--- config.mk ---
export PLATFORM = asap7
export DESIGN_NAME = hazard_unit_mdu
export DESIGN_NICKNAME = d
export VERILOG_FILES = /design/src/rtl/hazard_unit_mdu_pkg.sv /design/src/rtl/hazard_unit_mdu_scoreboard.sv /design/src/rtl/hazard_unit_mdu.sv
export SDC_FILE = /design/constraint.sdc
export NUM_CORES = 1
export LEC_CHECK = 0
export BUFFER_PORTS_ARGS = -buffer_cell BUFx4_ASAP7_75t_R
export CAP_MARGIN = 40
export CORE_ASPECT_RATIO = 1.75
export CORE_MARGIN = 2
export CORE_UTILIZATION = 35
export CORNER = TC
export DETAILED_ROUTE_END_ITERATION = 7
export HOLD_SLACK_MARGIN = 2.0
export PLACE_DENSITY = 0.59
export SYNTH_ARGS = -nofsm -noshare
export SYNTH_HDL_FRONTEND = slang
export SYNTH_SLANG_ARGS = --single-unit
--- constraint.sdc ---
# times in ps, capacitances in fF
create_clock -name clk -period 520 [get_ports clk]
set_input_delay 78 -clock clk [delete_from_list [all_inputs] [get_ports clk]]
set_output_delay 78 -clock clk [all_outputs]
set_load 1 [all_outputs]
--- src/rtl/hazard_unit_mdu_pkg.sv ---
// Shared definitions for the hazard unit and its MDU scoreboard.
//   FWD_*      : ALU operand forward-select encodings (ForwardAE/ForwardBE).
//   AW_DEFAULT : default register-address width.
//   CNT_BITS   : width of the MDU latency down-counter (holds MDU_LAT up to 15).
package hazard_unit_mdu_pkg;

  localparam int AW_DEFAULT = 5;
  localparam int CNT_BITS   = 4;

  localparam logic [1:0] FWD_RF = 2'b00;
  localparam logic [1:0] FWD_W  = 2'b01;
  localparam logic [1:0] FWD_M  = 2'b10;

endpackage

--- src/rtl/hazard_unit_mdu_scoreboard.sv ---
// mdu_scoreboard: tracks the single multiply/divide op in flight.
// Ports:
//   clk, rst            : clock, async active-high reset
//   issue, issue_dst    : accept a new MDU op and its destination register
//   rs_d, rt_d          : decode source registers
//   uses_rs_d, uses_rt_d: decode instruction really reads Rs / Rt
//   dst_d, rf_we_d      : decode destination and register-file write enable
//   mdu_d               : decode instruction is itself an MDU op
//   mdu_we, mdu_dst     : result write strobe and destination
//   busy                : an op is pending
//   late                : pending op is at least two cycles from writeback
//   raw, waw            : decode hazards against the pending destination
module mdu_scoreboard
  import hazard_unit_mdu_pkg::*;
#(
  parameter int AW      = AW_DEFAULT,
  parameter int MDU_LAT = 4
) (
  input  logic          clk,
  input  logic          rst,
  input  logic          issue,
  input  logic [AW-1:0] issue_dst,
  input  logic [AW-1:0] rs_d,
  input  logic [AW-1:0] rt_d,
  input  logic          uses_rs_d,
  input  logic          uses_rt_d,
  input  logic [AW-1:0] dst_d,
  input  logic          rf_we_d,
  input  logic          mdu_d,
  output logic          mdu_we,
  output logic [AW-1:0] mdu_dst,
  output logic          busy,
  output logic          late,
  output logic          raw,
  output logic          waw
);

  localparam logic [CNT_BITS-1:0] LAT_INIT = CNT_BITS'(MDU_LAT);
  localparam logic [CNT_BITS-1:0] CNT_ONE  = CNT_BITS'(1);
  localparam logic [CNT_BITS-1:0] CNT_TWO  = CNT_BITS'(2);

  logic                pending_q, pending_d;
  logic [CNT_BITS-1:0] cnt_q, cnt_d;
  logic [AW-1:0]       mdu_dst_q, mdu_dst_d;

  // Issue wins over countdown so a new op can start in the same cycle the
  // previous one writes back (cnt==1).
  always_comb begin
    pending_d = pending_q;
    cnt_d     = cnt_q;
    mdu_dst_d = mdu_dst_q;
    if (issue) begin
      cnt_d     = LAT_INIT;
      mdu_dst_d = issue_dst;
      pending_d = 1'b1;
    end else if (pending_q) begin
      cnt_d     = cnt_q - CNT_ONE;
      pending_d = (cnt_q != CNT_ONE);
    end
  end

  always_ff @(posedge clk or posedge rst) begin
    if (rst) begin
      pending_q <= 1'b0;
      cnt_q     <= '0;
      mdu_dst_q <= '0;
    end else begin
      pending_q <= pending_d;
      cnt_q     <= cnt_d;
      mdu_dst_q <= mdu_dst_d;
    end
  end

  // Register file is write-then-read, so the final (cnt==1) cycle needs no stall.
  assign late    = pending_q & (cnt_q >= CNT_TWO);
  assign mdu_we  = pending_q & (cnt_q == CNT_ONE);
  assign mdu_dst = mdu_dst_q;
  assign busy    = pending_q;

  assign raw = late & (mdu_dst_q != '0) &
               ((uses_rs_d & (rs_d == mdu_dst_q)) | (uses_rt_d & (rt_d == mdu_dst_q)));

  // A younger non-MDU write to the same register must not land before the MDU result.
  assign waw = late & rf_we_d & ~mdu_d & (dst_d == mdu_dst_q) & (dst_d != '0);

endmodule

--- src/rtl/hazard_unit_mdu.sv ---
// hazard_unit_mdu: 5-stage pipeline hazard/forwarding unit with a one-entry
// multiply/divide scoreboard and a saturating stall-cycle counter.
// Ports:
//   clk, rst                       : clock, async active-high reset
//   RsD/RtD/UsesRsD/UsesRtD        : decode sources and read qualifiers
//   DstD/RFWED/MduD                : decode destination, write enable, MDU op
//   BranchD/BranchTakenD/JumpD     : decode control flow
//   RsE/RtE/RFAE/RFWEE/MtoRFSelE   : execute-stage operands and destination
//   RFAM/RFWEM/MtoRFSelM           : memory-stage destination
//   RFAW/RFWEW                     : writeback destination
//   StallF/StallD/FlushD/FlushE    : pipeline control
//   ForwardAD/BD, ForwardAE/BE     : forwarding selects
//   MduWE/MduDst/MduBusy           : MDU writeback port and busy flag
//   StallCount                     : saturating count of stalled cycles
module hazard_unit_mdu
  import hazard_unit_mdu_pkg::*;
#(
  parameter int AW      = AW_DEFAULT,
  parameter int MDU_LAT = 4,
  parameter int CNT_W   = 16
) (
  input  logic             clk,
  input  logic             rst,
  input  logic [AW-1:0]    RsD,
  input  logic [AW-1:0]    RtD,
  input  logic             UsesRsD,
  input  logic             UsesRtD,
  input  logic [AW-1:0]    DstD,
  input  logic             RFWED,
  input  logic             BranchD,
  input  logic             BranchTakenD,
  input  logic             JumpD,
  input  logic             MduD,
  input  logic [AW-1:0]    RsE,
  input  logic [AW-1:0]    RtE,
  input  logic [AW-1:0]    RFAE,
  input  logic             RFWEE,
  input  logic             MtoRFSelE,
  input  logic [AW-1:0]    RFAM,
  input  logic             RFWEM,
  input  logic             MtoRFSelM,
  input  logic [AW-1:0]    RFAW,
  input  logic             RFWEW,
  output logic             StallF,
  output logic             StallD,
  output logic             FlushD,
  output logic             FlushE,
  output logic             ForwardAD,
  output logic             ForwardBD,
  output logic [1:0]       ForwardAE,
  output logic [1:0]       ForwardBE,
  output logic             MduWE,
  output logic [AW-1:0]    MduDst,
  output logic             MduBusy,
  output logic [CNT_W-1:0] StallCount
);

  logic rs_e, rt_e, rs_m, rt_m;
  logic lw_stall, br_stall, str_stall, stall;
  logic mdu_late, mdu_raw, mdu_waw, mdu_issue;
  logic [CNT_W-1:0] stall_cnt_q, stall_cnt_d;

  // Execute-stage forwarding: M is younger than W, so it takes priority.
  always_comb begin
    ForwardAE = FWD_RF;
    if ((RsE != '0) && RFWEM && (RsE == RFAM))      ForwardAE = FWD_M;
    else if ((RsE != '0) && RFWEW && (RsE == RFAW)) ForwardAE = FWD_W;

    ForwardBE = FWD_RF;
    if ((RtE != '0) && RFWEM && (RtE == RFAM))      ForwardBE = FWD_M;
    else if ((RtE != '0) && RFWEW && (RtE == RFAW)) ForwardBE = FWD_W;
  end

  assign ForwardAD = (RsD != '0) & RFWEM & (RsD == RFAM);
  assign ForwardBD = (RtD != '0) & RFWEM & (RtD == RFAM);

  // Decode reads that depend on an older instruction still in E or M.
  assign rs_e = UsesRsD & (RsD != '0) & (RsD == RFAE);
  assign rt_e = UsesRtD & (RtD != '0) & (RtD == RFAE);
  assign rs_m = UsesRsD & (RsD != '0) & (RsD == RFAM);
  assign rt_m = UsesRtD & (RtD != '0) & (RtD == RFAM);

  assign lw_stall = MtoRFSelE & (rs_e | rt_e);
  // The branch comparator sits in decode; an E result or an M load is not yet forwardable.
  assign br_stall = BranchD & ((RFWEE & (rs_e | rt_e)) | (MtoRFSelM & (rs_m | rt_m)));
  assign str_stall = MduD & mdu_late;

  assign stall     = lw_stall | br_stall | mdu_raw | mdu_waw | str_stall;
  assign mdu_issue = MduD & ~stall;

  assign StallF = stall;
  assign StallD = stall;
  assign FlushE = stall;
  // A stalled branch/jump redirects only once its operands resolve.
  assign FlushD = (JumpD | (BranchD & BranchTakenD)) & ~stall;

  mdu_scoreboard #(
    .AW      (AW),
    .MDU_LAT (MDU_LAT)
  ) u_sb (
    .clk       (clk),
    .rst       (rst),
    .issue     (mdu_issue),
    .issue_dst (DstD),
    .rs_d      (RsD),
    .rt_d      (RtD),
    .uses_rs_d (UsesRsD),
    .uses_rt_d (UsesRtD),
    .dst_d     (DstD),
    .rf_we_d   (RFWED),
    .mdu_d     (MduD),
    .mdu_we    (MduWE),
    .mdu_dst   (MduDst),
    .busy      (MduBusy),
    .late      (mdu_late),
    .raw       (mdu_raw),
    .waw       (mdu_waw)
  );

  always_comb begin
    stall_cnt_d = stall_cnt_q;
    if (stall && (stall_cnt_q != '1)) stall_cnt_d = stall_cnt_q + 1'b1;
  end

  always_ff @(posedge clk or posedge rst) begin
    if (rst) stall_cnt_q <= '0;
    else     stall_cnt_q <= stall_cnt_d;
  end

  assign StallCount = stall_cnt_q;

endmodule

==> metrics.sh, run 1 <==
SETUP-TNS-FINAL_PS=0
ROUTED_WL_UM=841
PLACE_INST=434
MAX-CAP-VIOLATIONS=0
SHORTEST_CLOCK_PERIOD_THE_WORST_PATH_ALLOWS_AFTER_LAYOUT_PS=460.8
DRT.ANTENNA.VIOLATING_NETS=0
VDD_IR_DROP_MAX_mV=1.509
YS.WARNINGS.COUNT=1
FLOORPLAN.INITIALDENSITY_PCT=36.33
HOLD_VIOL=0
FILL_CELLS=524
GP_ROUTABILITY_CONGESTION=0.5434
CRITPATHKIND='reg -> out'
P_LEAK_nW=35.53
DETAILROUTE.VIA_COUNT=2498
CLOCKBUFFERDEPTH=2
ENDPOINT_KIND_OF_THE_WORST_SETUP_TIMING_PATH='output port'
FINAL_MIN_PERIOD_OVER_CLOCK_PERIOD_PCT=88.61
POWER.SWITCHING_FRACTION_PCT=34.69
LAYOUT-DRIVE-GT1-SHARE_PCT=53.20
FINAL_CELL_AREA_UM2=45.90
DIE_WIDTH_UM=11.43
SETUP_BUFFERS_AFTER_CTS=0
LAYOUT.NETS=399
P_R_AREA_GROWTH_VS_SYN_PCT=35.57
DR.FIRST_ITER.DRC_COUNT=47
YS.FLOP_TYPE='DFFASRHQNx1_ASAP7_75t_R'
LAYOUT_COMMON_CELLS='BUFx4_ASAP7_75t_R (89), XNOR2x2_ASAP7_75t_R (50), INVx1_ASAP7_75t_R (30)'
CTS_TREE='built'
CTS.REPAIR.RESIZED=0
MAX_FREQ_MHz=2170
SYNTH_SEQUENTIAL_AREA_RATIO_PCT=29.11
POST-ROUTE-DRC-COUNT=0
DIE_HEIGHT_UM=17.01
SETUP.WORST_PATH.START_CLASS='register'
DETAILED_PLACE.AREA_UM2=45.42
UTILIZATION_PCT=49.25
FINAL_CRITICAL_PATH_SETUP_SLACK_PS=59.22
P_INT_mW=0.2360
P_PER_CELL_AREA_mW_PER_MM2=7875
MOSTFREQUENTLAYOUTCELL='BUFx4_ASAP7_75t_R'
FLOORPLAN.CORE_AREA_UM2=93.20
RSZ0062_AT_GRT='false'
DP_HPWL_UM=748.6
RUN_STATUS='completed'
FIN_CELLS=438
NETLIST_AREA_UM2=33.86
ASYNC_RESET_FF_SHARE_PCT=100.0
GRT_PASS1_VIAS=2494
HOLD_PATH_CLASS='in -> reg'
FIN_HOLD_WS_PS=51.95
PORT_BUFFERS=86
ROUTED-WL-M3_UM=434
REPORT.POWER.TOTAL_mW=0.3614
CTS_MAX_LEVEL=1
CRIT_PATH_MAX_FANOUT=9
GRT_START_MAX_NET_PINS=27
CP.REQUIRED_PS=442
CTS_SINKS=26
CLK_ROOT_BUFFER_CELL='BUFx4_ASAP7_75t_R'
POWER.CLOCK.FRACTION_PCT=9.5
INSERTION_DELAY_PS=55
DETAIL_ROUTE.FIRST_PASS.ITERATIONS=4
DETAIL_ROUTE.VIAS_PER_CELL=5.703
YOSYS.CELL_TYPES.COUNT=35
CTSHOLDBUFFERS=0
SEQ_CELLS_POST_SYNTH=26
POWER_SWITCHING_mW=0.1254
WORSTMARGINPINSLEW_PS=220.3
POST_SYNTH.CELL_AREA_AVG_UM2=0.1411
CLOCK_PIN_SLEW_ON_THE_WORST_SETUP_AND_HOLD_PATHS_PS=26
SYN-INSTANCE-COUNT=240
WL_PER_CELL_UM=1.920
PWR-SHARE-SEQ_PCT=33.6
SLEW_HEADROOM_PCT=31.17
COMB_POWER_SHARE_PCT=56.9
ROWS=47
GR-TOTAL-OVERFLOW=0
CP_DATA_ARRIVAL_TIME_PS=383
NUM_CTS_BUFFERS=3
M2_LENGTH_UM=262
IO_PINS=87
NUM_ANTENNA_CELLS=0
OVERALL_FRACTION_OF_GLOBAL_ROUTE_TRACKS_IN_USE_PCT=5.222
FP.DIEAREA_UM2=194.5
SETUP_VIOL=0
M4_LENGTH_UM=76
PLACEMENT.SETUP.WORST_SLACK_PS=74.26
GRT_FIRST_PASS_WIRELENGTH_UM=1303
FINALCLOCKSKEW_PS=3.505
FINAL-MAX-SLEW-VIOLATION-COUNT=0
[registers in the layout, indices dropped and copies added, names as in the netlist]
| register | flops |
|---|---|
| StallCount | 16 |
| u_sb.cnt_q | 4 |
| u_sb.mdu_dst | 5 |
| u_sb.busy | 1 |
[area by class of cell]
class	instances	area (µm²)	share of cell area, %
clock buffers	4	0.4811	1.048
multi-input cells	170	21.45	46.73
well taps	94	2.741	5.972
repair buffers	87	8.865	19.31
tie cells	26	1.137	2.478
flip-flops and latches	26	9.856	21.47
inverters	31	1.371	2.986
[power groups by stage]
| stage | clock, mW | combinational [mW] | sequential [mW] |
|---|---|---|---|
| global route | 0.0367 | 0.216 | 0.125 |
| finish | 0.0342 | 0.206 | 0.121 |
| global placement | 0 | 0.207 | 0.124 |
| floorplan | 0 | 0.169 | 0.108 |
| CTS | 0.0353 | 0.209 | 0.122 |
| detailed placement | 0 | 0.208 | 0.124 |
[per-layer routing]
layer	GRT usage (%)	up-vias	share of wire (%)
M2	8.496	1333	31
M3	11.61	135	52
M5	2.932	0	8.1
M6	0	0	0
M4	2.399	46	9.0
M1	-	984	-
M7	0	-	0
[final timing paths]
| check | from | slack (ps) | endpoint | cells after the start |
|---|---|---|---|---|
| setup reg to reg | u_sb.mdu_dst[4]$_DFFE_PP0P_ | 117 | StallCount[9]$_DFFE_PP0P_ | 8 |
| hold / removal | DstD[3] | 52 | u_sb.mdu_dst[3]$_DFFE_PP0P_ | 2 |
| max in group asynchronous | rst | 402 | StallCount[0]$_DFFE_PP0P_ | 2 |
| hold reg to reg | StallCount[15]$_DFFE_PP0P_ | 62 | StallCount[14]$_DFFE_PP0P_ | 1 |
| min in group asynchronous | rst | 81 | StallCount[7]$_DFFE_PP0P_ | 2 |
| setup / recovery | u_sb.mdu_dst[0]$_DFFE_PP0P_ | 59 | FlushE | 6 |
[synthesized netlist by cell type (3+ instances only)]
cell type,instances,area [µm²]
XNOR2x2_ASAP7_75t_R,50,8.019
INVx1_ASAP7_75t_R,30,1.312
DFFASRHQNx1_ASAP7_75t_R,26,9.856
XOR2x2_ASAP7_75t_R,14,2.245
AND3x1_ASAP7_75t_R,13,1.137
AND4x1_ASAP7_75t_R,12,1.225
BUFx2_ASAP7_75t_R,10,0.7290
NAND2x1_ASAP7_75t_R,10,0.8748
NOR2x1_ASAP7_75t_R,9,0.7873
AOI21x1_ASAP7_75t_R,7,0.8165
OA21x2_ASAP7_75t_R,7,0.7144
AND2x2_ASAP7_75t_R,6,0.5249
AND5x1_ASAP7_75t_R,5,0.5832
OR3x1_ASAP7_75t_R,5,0.4374
AND4x2_ASAP7_75t_R,4,0.4666
OA211x2_ASAP7_75t_R,4,0.4666
OR5x1_ASAP7_75t_R,4,0.4666
AO21x1_ASAP7_75t_R,3,0.2624
OR4x1_ASAP7_75t_R,3,0.3062
[kinds of logic (layout without fill, tap and decap cells)]
| logic type | count (synthesis) | in the layout | share of synthesized area, % |
|---|---|---|---|
| other cells | 1 | 26 | 0.1292 |
| simple gates | 75 | 75 | 21.62 |
| buf+inv | 43 | 122 | 7.407 |
| xor+xnor | 65 | 65 | 30.84 |
| flops | 26 | 26 | 29.11 |
| compound gates | 30 | 30 | 10.90 |
[worst max-delay path, stage by stage, from the launching register on]
cell                     delay, ps
DFFASRHQNx1_ASAP7_75t_R         88
XOR2x2_ASAP7_75t_R              40
OA211x2_ASAP7_75t_R             37
AO22x1_ASAP7_75t_R              28
AO22x1_ASAP7_75t_R              30
AO221x1_ASAP7_75t_R             59
BUFx4_ASAP7_75t_R               44
(Power assumes the default switching activity.)
==> inputs of run 2 (changes only) <==
- CORE_MARGIN: 2 -> 1
==> metrics.sh, run 2 (synthesized netlist as in run 1, its figures left out) <==
RUN_STATUS='completed'  # unchanged
FILL_CELLS=537  # was 524
SETUP.WORST_PATH.START_CLASS='register'  # unchanged
WL_PER_CELL_UM=1.744  # was 1.920 µm
FLOORPLAN.CORE_AREA_UM2=93.88  # was 93.20 µm²
ENDPOINT_KIND_OF_THE_WORST_SETUP_TIMING_PATH='output port'  # unchanged
CTS_SINKS=26  # unchanged
GLOBALROUTEM3UTIL_PCT=15.66  # was 11.61%
ROWS=47  # unchanged
P_INT_mW=0.2310  # was 0.2360 mW
CLOCK_PIN_SLEW_ON_THE_WORST_SETUP_AND_HOLD_PATHS_PS=25  # was 26 ps
POST-ROUTE-DRC-COUNT=0  # unchanged
LAYOUT.NETS=400  # was 399
SETUP_VIOL=0  # unchanged
TOP_USAGE_LAYER='M3'  # unchanged
CTS_TREE='built'  # unchanged
HOLD_VIOL=0  # unchanged
CRITPATHKIND='reg -> out'  # unchanged
DETAIL_ROUTE.VIAS_PER_CELL=5.712  # was 5.703
DETAILROUTE.VIA_COUNT=2502  # was 2498
DETAIL_ROUTE.FIRST_PASS.ITERATIONS=4  # unchanged
CLK_ROOT_BUFFER_CELL='BUFx4_ASAP7_75t_R'  # unchanged
MAX-CAP-VIOLATIONS=0  # unchanged
GRT_USE_M4_PCT=2.386  # was 2.399%
GR-TOTAL-OVERFLOW=0  # unchanged
DIE_WIDTH_UM=9.434  # was 11.43 µm
DIE_HEIGHT_UM=15.01  # was 17.01 µm
DP_HPWL_UM=658  # was 748.6 µm
FLOORPLAN.INITIALDENSITY_PCT=36.06  # was 36.33%
VDD_IR_DROP_MAX_mV=1.709  # was 1.509 mV
CTSHOLDBUFFERS=0  # unchanged
SLEW_HEADROOM_PCT=31.31  # was 31.17%
CTS_MAX_LEVEL=1  # unchanged
LAYOUT_COMMON_CELLS='BUFx4_ASAP7_75t_R (89), XNOR2x2_ASAP7_75t_R (50), INVx1_ASAP7_75t_R (30)'  # unchanged
DR.FIRST_ITER.DRC_COUNT=16  # was 47
DRT.ANTENNA.VIOLATING_NETS=0  # unchanged
INSERTION_DELAY_PS=54  # was 55 ps
GP_ROUTABILITY_CONGESTION=0.5592  # was 0.5434
GRT_FIRST_PASS_WIRELENGTH_UM=1215  # was 1303 µm
OVERALL_FRACTION_OF_GLOBAL_ROUTE_TRACKS_IN_USE_PCT=6.799  # was 5.222%
CRIT_PATH_MAX_FANOUT=10  # was 9
COMB_POWER_SHARE_PCT=58.0  # was 56.9%
GLOBALROUTEM2UTIL_PCT=11.80  # was 8.496%
GRT_PASS1_VIAS=2545  # was 2494
WORSTMARGINPINSLEW_PS=219.8  # was 220.3 ps
POWER_SWITCHING_mW=0.1238  # was 0.1254 mW
ROUTED_WL_UM=764  # was 841 µm
LARGEST_REG_FLOPS=16  # unchanged
SETUP_BUFFERS_AFTER_CTS=0  # unchanged
NUM_ANTENNA_CELLS=0  # unchanged
FINALCLOCKSKEW_PS=2.686  # was 3.505 ps
PWR-SHARE-SEQ_PCT=34.3  # was 33.6%
HOLD_PATH_CLASS='in -> reg'  # unchanged
IO_PINS=87  # unchanged
SETUP-TNS-FINAL_PS=0  # unchanged
POWER.SWITCHING_FRACTION_PCT=34.88  # was 34.69%
CP_DATA_ARRIVAL_TIME_PS=387  # was 383 ps
CP.REQUIRED_PS=442  # about the same
FP.DIEAREA_UM2=141.6  # was 194.5 µm²
P_R_AREA_GROWTH_VS_SYN_PCT=35.31  # was 35.57%
P_LEAK_nW=35.41  # was 35.53 nW
CLOCKBUFFERDEPTH=2  # unchanged
FINAL_MIN_PERIOD_OVER_CLOCK_PERIOD_PCT=89.42  # was 88.61%
GRT_START_MAX_NET_PINS=27  # unchanged
LAYOUT-DRIVE-GT1-SHARE_PCT=53.20  # unchanged
SHORTEST_CLOCK_PERIOD_THE_WORST_PATH_ALLOWS_AFTER_LAYOUT_PS=465.0  # was 460.8 ps
MOSTFREQUENTLAYOUTCELL='BUFx4_ASAP7_75t_R'  # unchanged
P_PER_CELL_AREA_mW_PER_MM2=7746  # was 7875 mW/mm²
NUM_CTS_BUFFERS=3  # unchanged
UTILIZATION_PCT=48.80  # was 49.25%
MAX_FREQ_MHz=2151  # was 2170 MHz
CTS.REPAIR.RESIZED=0  # unchanged
PORT_BUFFERS=86  # unchanged
FINAL-MAX-SLEW-VIOLATION-COUNT=0  # unchanged
POWER.CLOCK.FRACTION_PCT=7.7  # was 9.5%
RSZ0062_AT_GRT='false'  # unchanged
[run 2: changes by cell type in the layout (fill, tap and decap cells not counted)]
cell,change
BUFx3_ASAP7_75t_R,+1
BUFx8_ASAP7_75t_R,-1
[run 2: power by group through the flow]
stage	Combinational, mW	Clock, mW	Sequential, mW
4_1_cts	0.208	0.0284	0.122
2_1_floorplan	0.169	0	0.108
3_3_place_gp	0.207	0	0.124
3_5_place_dp	0.208	0	0.124
5_1_grt	0.216	0.0299	0.125
6_report	0.206	0.0272	0.122
[run 2: critical path, stage by stage, from the launching register on]
cell                     delay, ps
DFFASRHQNx1_ASAP7_75t_R         89
XOR2x2_ASAP7_75t_R              40
OA211x2_ASAP7_75t_R             36
AO22x1_ASAP7_75t_R              27
AO22x1_ASAP7_75t_R              30
AO221x1_ASAP7_75t_R             61
BUFx4_ASAP7_75t_R               45
[run 2: cell type report]
class	count	area, µm²	area share (%)
Sequential cell	26	9.856	21.51
Multi-Input combinational cell	170	21.45	46.82
Inverter	31	1.371	2.992
Tap cell	94	2.741	5.983
Clock buffer	3	0.3062	0.6684
Tie cell	26	1.137	2.482
Timing Repair Buffer	88	8.952	19.54
[run 2: through the flow]
| step | instance area, µm² | worst slack, ps | total power, mW | hold WS (ps) | instances |
|---|---|---|---|---|---|
| after floorplan | 34.95 | 122.3 | 0.2763 | 58.88 | 265 |
| after global placement | 45.50 | 72.90 | 0.3316 | 63.25 | 435 |
| after detailed placement | 45.50 | 69.19 | 0.3320 | 64.65 | 435 |
| after CTS | 45.81 | 48.81 | 0.3592 | 50.63 | 438 |
| after global routing | 45.81 | 37.34 | 0.3711 | 49.70 | 438 |
| final | 45.81 | 55.02 | 0.3549 | 52.17 | 438 |
[run 2: path summary, 6_finish.rpt]
path | slack (ps) | endpoint | cells after the start | startpoint
setup reg to reg | 120 | StallCount[11]$_DFFE_PP0P_ | 8 | u_sb.mdu_dst[0]$_DFFE_PP0P_
setup / recovery | 55 | FlushE | 6 | u_sb.mdu_dst[0]$_DFFE_PP0P_
min in group asynchronous | 83 | StallCount[7]$_DFFE_PP0P_ | 2 | rst
hold reg to reg | 64 | StallCount[14]$_DFFE_PP0P_ | 1 | StallCount[15]$_DFFE_PP0P_
max in group asynchronous | 401 | StallCount[0]$_DFFE_PP0P_ | 2 | rst
hold / removal | 52 | u_sb.mdu_dst[0]$_DFFE_PP0P_ | 2 | DstD[0]
[run 2: routing by layer]
layer	wire (µm)	part of all wire, %
M7	0	0
M4	61	8.0
M2	237	31
M5	36	4.7
M6	0	0
M3	429	56
==> inputs of run 3 (changes only) <==
- PLACE_DENSITY: 0.59 -> default
- clock period: 520 -> 380 ps (I/O delays scaled with it)
==> metrics.sh, run 3 (synthesized netlist as in run 1, its figures left out) <==
SLEW_HEADROOM_PCT=30.73  # was 31.31%
LAYOUT.NETS=421  # was 400
SETUP_VIOL=9  # was 0
SHORTEST_CLOCK_PERIOD_THE_WORST_PATH_ALLOWS_AFTER_LAYOUT_PS=406.7
LARGEST_REG_FLOPS=16  # unchanged
DRT.ANTENNA.VIOLATING_NETS=0  # unchanged
CP_DATA_ARRIVAL_TIME_PS=350  # was 387 ps
FINAL-MAX-SLEW-VIOLATION-COUNT=0  # unchanged
REPORT.POWER.TOTAL_mW=0.5442  # was 0.3549 mW
GP_ROUTABILITY_CONGESTION=0.5682  # was 0.5592
CP.REQUIRED_PS=323  # was 442 ps
ROWS=47  # unchanged
RUN_STATUS='finished with violations'  # was completed
SETUP-TNS-FINAL_PS=-175.6  # was 0 ps
CLOCK_PIN_SLEW_ON_THE_WORST_SETUP_AND_HOLD_PATHS_PS=26  # was 25 ps
FINAL_MIN_PERIOD_OVER_CLOCK_PERIOD_PCT=107.0
CLOCKBUFFERDEPTH=2  # unchanged
MAX-CAP-VIOLATIONS=0  # unchanged
CLK_ROOT_BUFFER_CELL='BUFx4_ASAP7_75t_R'  # unchanged
FF2FF_PATH_DEPTH=12  # was 8
IO_PINS=87  # unchanged
GR-TOTAL-OVERFLOW=0  # unchanged
PORT_BUFFERS=86  # unchanged
LAYOUT-DRIVE-GT1-SHARE_PCT=56.83  # was 53.20%
FIN_HOLD_WS_PS=31.02  # was 52.17 ps
REG_TO_REG_SLACK_SETUP_PS=-22  # was 120 ps
VIOLATIONS='setup timing'
MULTI_INPUT_AREA_UM2=21.53  # was 21.45 µm²
ROUTED_WL_UM=776  # was 764 µm
WL_PER_CELL_UM=1.687  # was 1.744 µm
FLOORPLAN.CORE_AREA_UM2=93.88  # unchanged
UTILIZATION_PCT=51.48  # was 48.80%
VDD_IR_DROP_MAX_mV=2.706  # was 1.709 mV
CRITICAL_PATH_BUF_INV_COUNT=2  # was 1
HOLD_PATH_CLASS='in -> reg'  # unchanged
CTS_TREE='built'  # unchanged
DETAIL_ROUTE.VIAS_PER_CELL=5.617  # was 5.712
WORST_PATH_CELL_WITH_THE_LONGEST_STAGE_DELAY='DFFASRHQNx1_ASAP7_75t_R'  # unchanged
CRITPATHKIND='reg -> out'  # unchanged
CRITICAL_PATH_CELL_COUNT=7  # was 6
MAX_FREQ_MHz=2459
OVERALL_FRACTION_OF_GLOBAL_ROUTE_TRACKS_IN_USE_PCT=6.819  # was 6.799%
CRITICAL_PATH.REG2REG.STARTPOINT='u_sb.mdu_dst[0]$_DFFE_PP0P_'  # unchanged
FINALCLOCKSKEW_PS=2.774  # was 2.686 ps
HOLD_VIOL=0  # unchanged
LAYOUT_COMMON_CELLS='BUFx4_ASAP7_75t_R (88), XNOR2x2_ASAP7_75t_R (50), INVx1_ASAP7_75t_R (30)'  # was BUFx4_ASAP7_75t_R (89), XNOR2x2_ASAP7_75t_R (50), INVx1_ASAP7_75t_R (30)
POST-ROUTE-DRC-COUNT=0  # unchanged
NUM_ANTENNA_CELLS=0  # unchanged
DETAIL_ROUTE.FIRST_PASS.ITERATIONS=2  # was 4
DP_HPWL_UM=668.1  # was 658 µm
GRT_FIRST_PASS_WIRELENGTH_UM=1230  # was 1215 µm
CRIT_CHAIN='XOR2x2, OA211x2, AO22x2, AO22x2, AO221x1, BUFx6f, BUFx4'  # was XOR2x2, OA211x2, AO22x1, AO22x1, AO221x1, BUFx4
CP_TOP_FAMILY='compound AO/OA/AOI/OAI gates'  # unchanged
WORST_HOLD_STARTPOINT='DstD[0]'  # unchanged
DIE_WIDTH_UM=9.434  # unchanged
WORSTMARGINPINSLEW_PS=221.7  # was 219.8 ps
WORSTHOLDENDPOINT='u_sb.mdu_dst[0]$_DFFE_PP0P_'  # unchanged
FILL_CELLS=520  # was 537
GRT_START_MAX_NET_PINS=27  # unchanged
DETAILROUTE.VIA_COUNT=2584  # was 2502
REGTOREGENDPOINT='StallCount[2]$_DFFE_PP0P_'  # was StallCount[11]$_DFFE_PP0P_
CTS_SINKS=26  # unchanged
P_PER_CELL_AREA_mW_PER_MM2=11260  # was 7746 mW/mm²
SLOWEST_DELAY_PS=84  # was 89 ps
P_R_AREA_GROWTH_VS_SYN_PCT=42.76  # was 35.31%
FP.DIEAREA_UM2=141.6  # unchanged
CTS_MAX_LEVEL=1  # unchanged
RSZ0062_AT_GRT='true'  # was false
GRT_PASS1_VIAS=2664  # was 2545
CRITICAL-PATH-TOP-CELL-BY-COUNT='AO22x2_ASAP7_75t_R'  # was AO22x1_ASAP7_75t_R
ENDPOINT_KIND_OF_THE_WORST_SETUP_TIMING_PATH='output port'  # unchanged
NUM_CTS_BUFFERS=3  # unchanged
MIN_DELAY_PATH_DEPTH=2  # unchanged
CRIT_PATH_MAX_FANOUT=7  # was 10
DIE_HEIGHT_UM=15.01  # unchanged
P_LEAK_nW=39.08  # was 35.41 nW
MOSTFREQUENTLAYOUTCELL='BUFx4_ASAP7_75t_R'  # unchanged
FINAL_CRITICAL_PATH_SETUP_SLACK_PS=-26.71  # was 55.02 ps
FLOORPLAN.INITIALDENSITY_PCT=36.06  # unchanged
SEQCELLAREA_UM2=9.856  # unchanged
SETUP.WORST_PATH.START_CLASS='register'  # unchanged
INSERTION_DELAY_PS=54  # about the same
DR.FIRST_ITER.DRC_COUNT=27  # was 16
-- run 3: changes by cell type in the layout (fill, tap and decap cells not counted), sizes merged --
| cell | delta |
|---|---|
| BUF | +22 |
-- run 3: metrics by stage --
step	cell area [µm²]	cells	worst slack [ps]
after floorplan	34.95	265	24.33
after global placement	46.70	446	-2.034
after detailed placement	46.70	446	-3.817
after CTS	47.92	456	-29.95
after global routing	48.33	460	-37.27
final	48.33	460	-26.71
-- run 3: worst register-to-register path, stage by stage (launching register included) --
cell and delay [ps]:
DFFASRHQNx1_ASAP7_75t_R 84, XOR2x2_ASAP7_75t_R 37, OA211x2_ASAP7_75t_R 36, AO22x2_ASAP7_75t_R 26
AO22x2_ASAP7_75t_R 27, AO221x1_ASAP7_75t_R 34, BUFx6f_ASAP7_75t_R 23, BUFx3_ASAP7_75t_R 20
BUFx6f_ASAP7_75t_R 16, BUFx4f_ASAP7_75t_R 19, BUFx6f_ASAP7_75t_R 19, AND3x1_ASAP7_75t_R 17
XNOR2x2_ASAP7_75t_R 29
-- run 3: worst max-delay path by stage --
| stage | startpoint | endpoint |
|---|---|---|
| final | u_sb.mdu_dst[0]$_DFFE_PP0P_ | StallF |
| after global placement | RtD[1] | FlushD |
| after global routing | u_sb.mdu_dst[0]$_DFFE_PP0P_ | StallF |
| after floorplan | RtD[4] | StallD |
| after CTS | u_sb.mdu_dst[0]$_DFFE_PP0P_ | StallF |
| after detailed placement | RtD[1] | FlushD |
-- run 3: per-layer routing --
| layer | GRT usage, % | vias up | routed length [µm] |
|---|---|---|---|
| M1 | - | 1028 | - |
| M3 | 15.98 | 132 | 431 |
| M6 | 0 | 0 | 0 |
| M7 | 0 | - | 0 |
| M2 | 11.01 | 1376 | 230 |
| M4 | 2.241 | 48 | 60 |
| M5 | 3.543 | 0 | 54 |
-- run 3: final cells by class --
class	count	share of cell area (%)
inverter	31	2.836
multi-input combinational	170	44.56
tie	26	2.353
tap	94	5.671
clock buffer	4	0.9955
sequential	26	20.39
timing repair buffer	109	23.20
-- run 3: repair_timing --
action,in CTS,in global routing
hold buffers,0,0
pin swaps,6,2
resized for setup,6,2
setup buffers,6,4
setup endpoints to repair,4,8
-- run 3: where the power goes --
group / internal, mW / switching [mW]
Sequential: 0.120 / 0.0398
Combinational: 0.219 / 0.119
Clock: 0.0232 / 0.0237
Total: 0.362 / 0.182
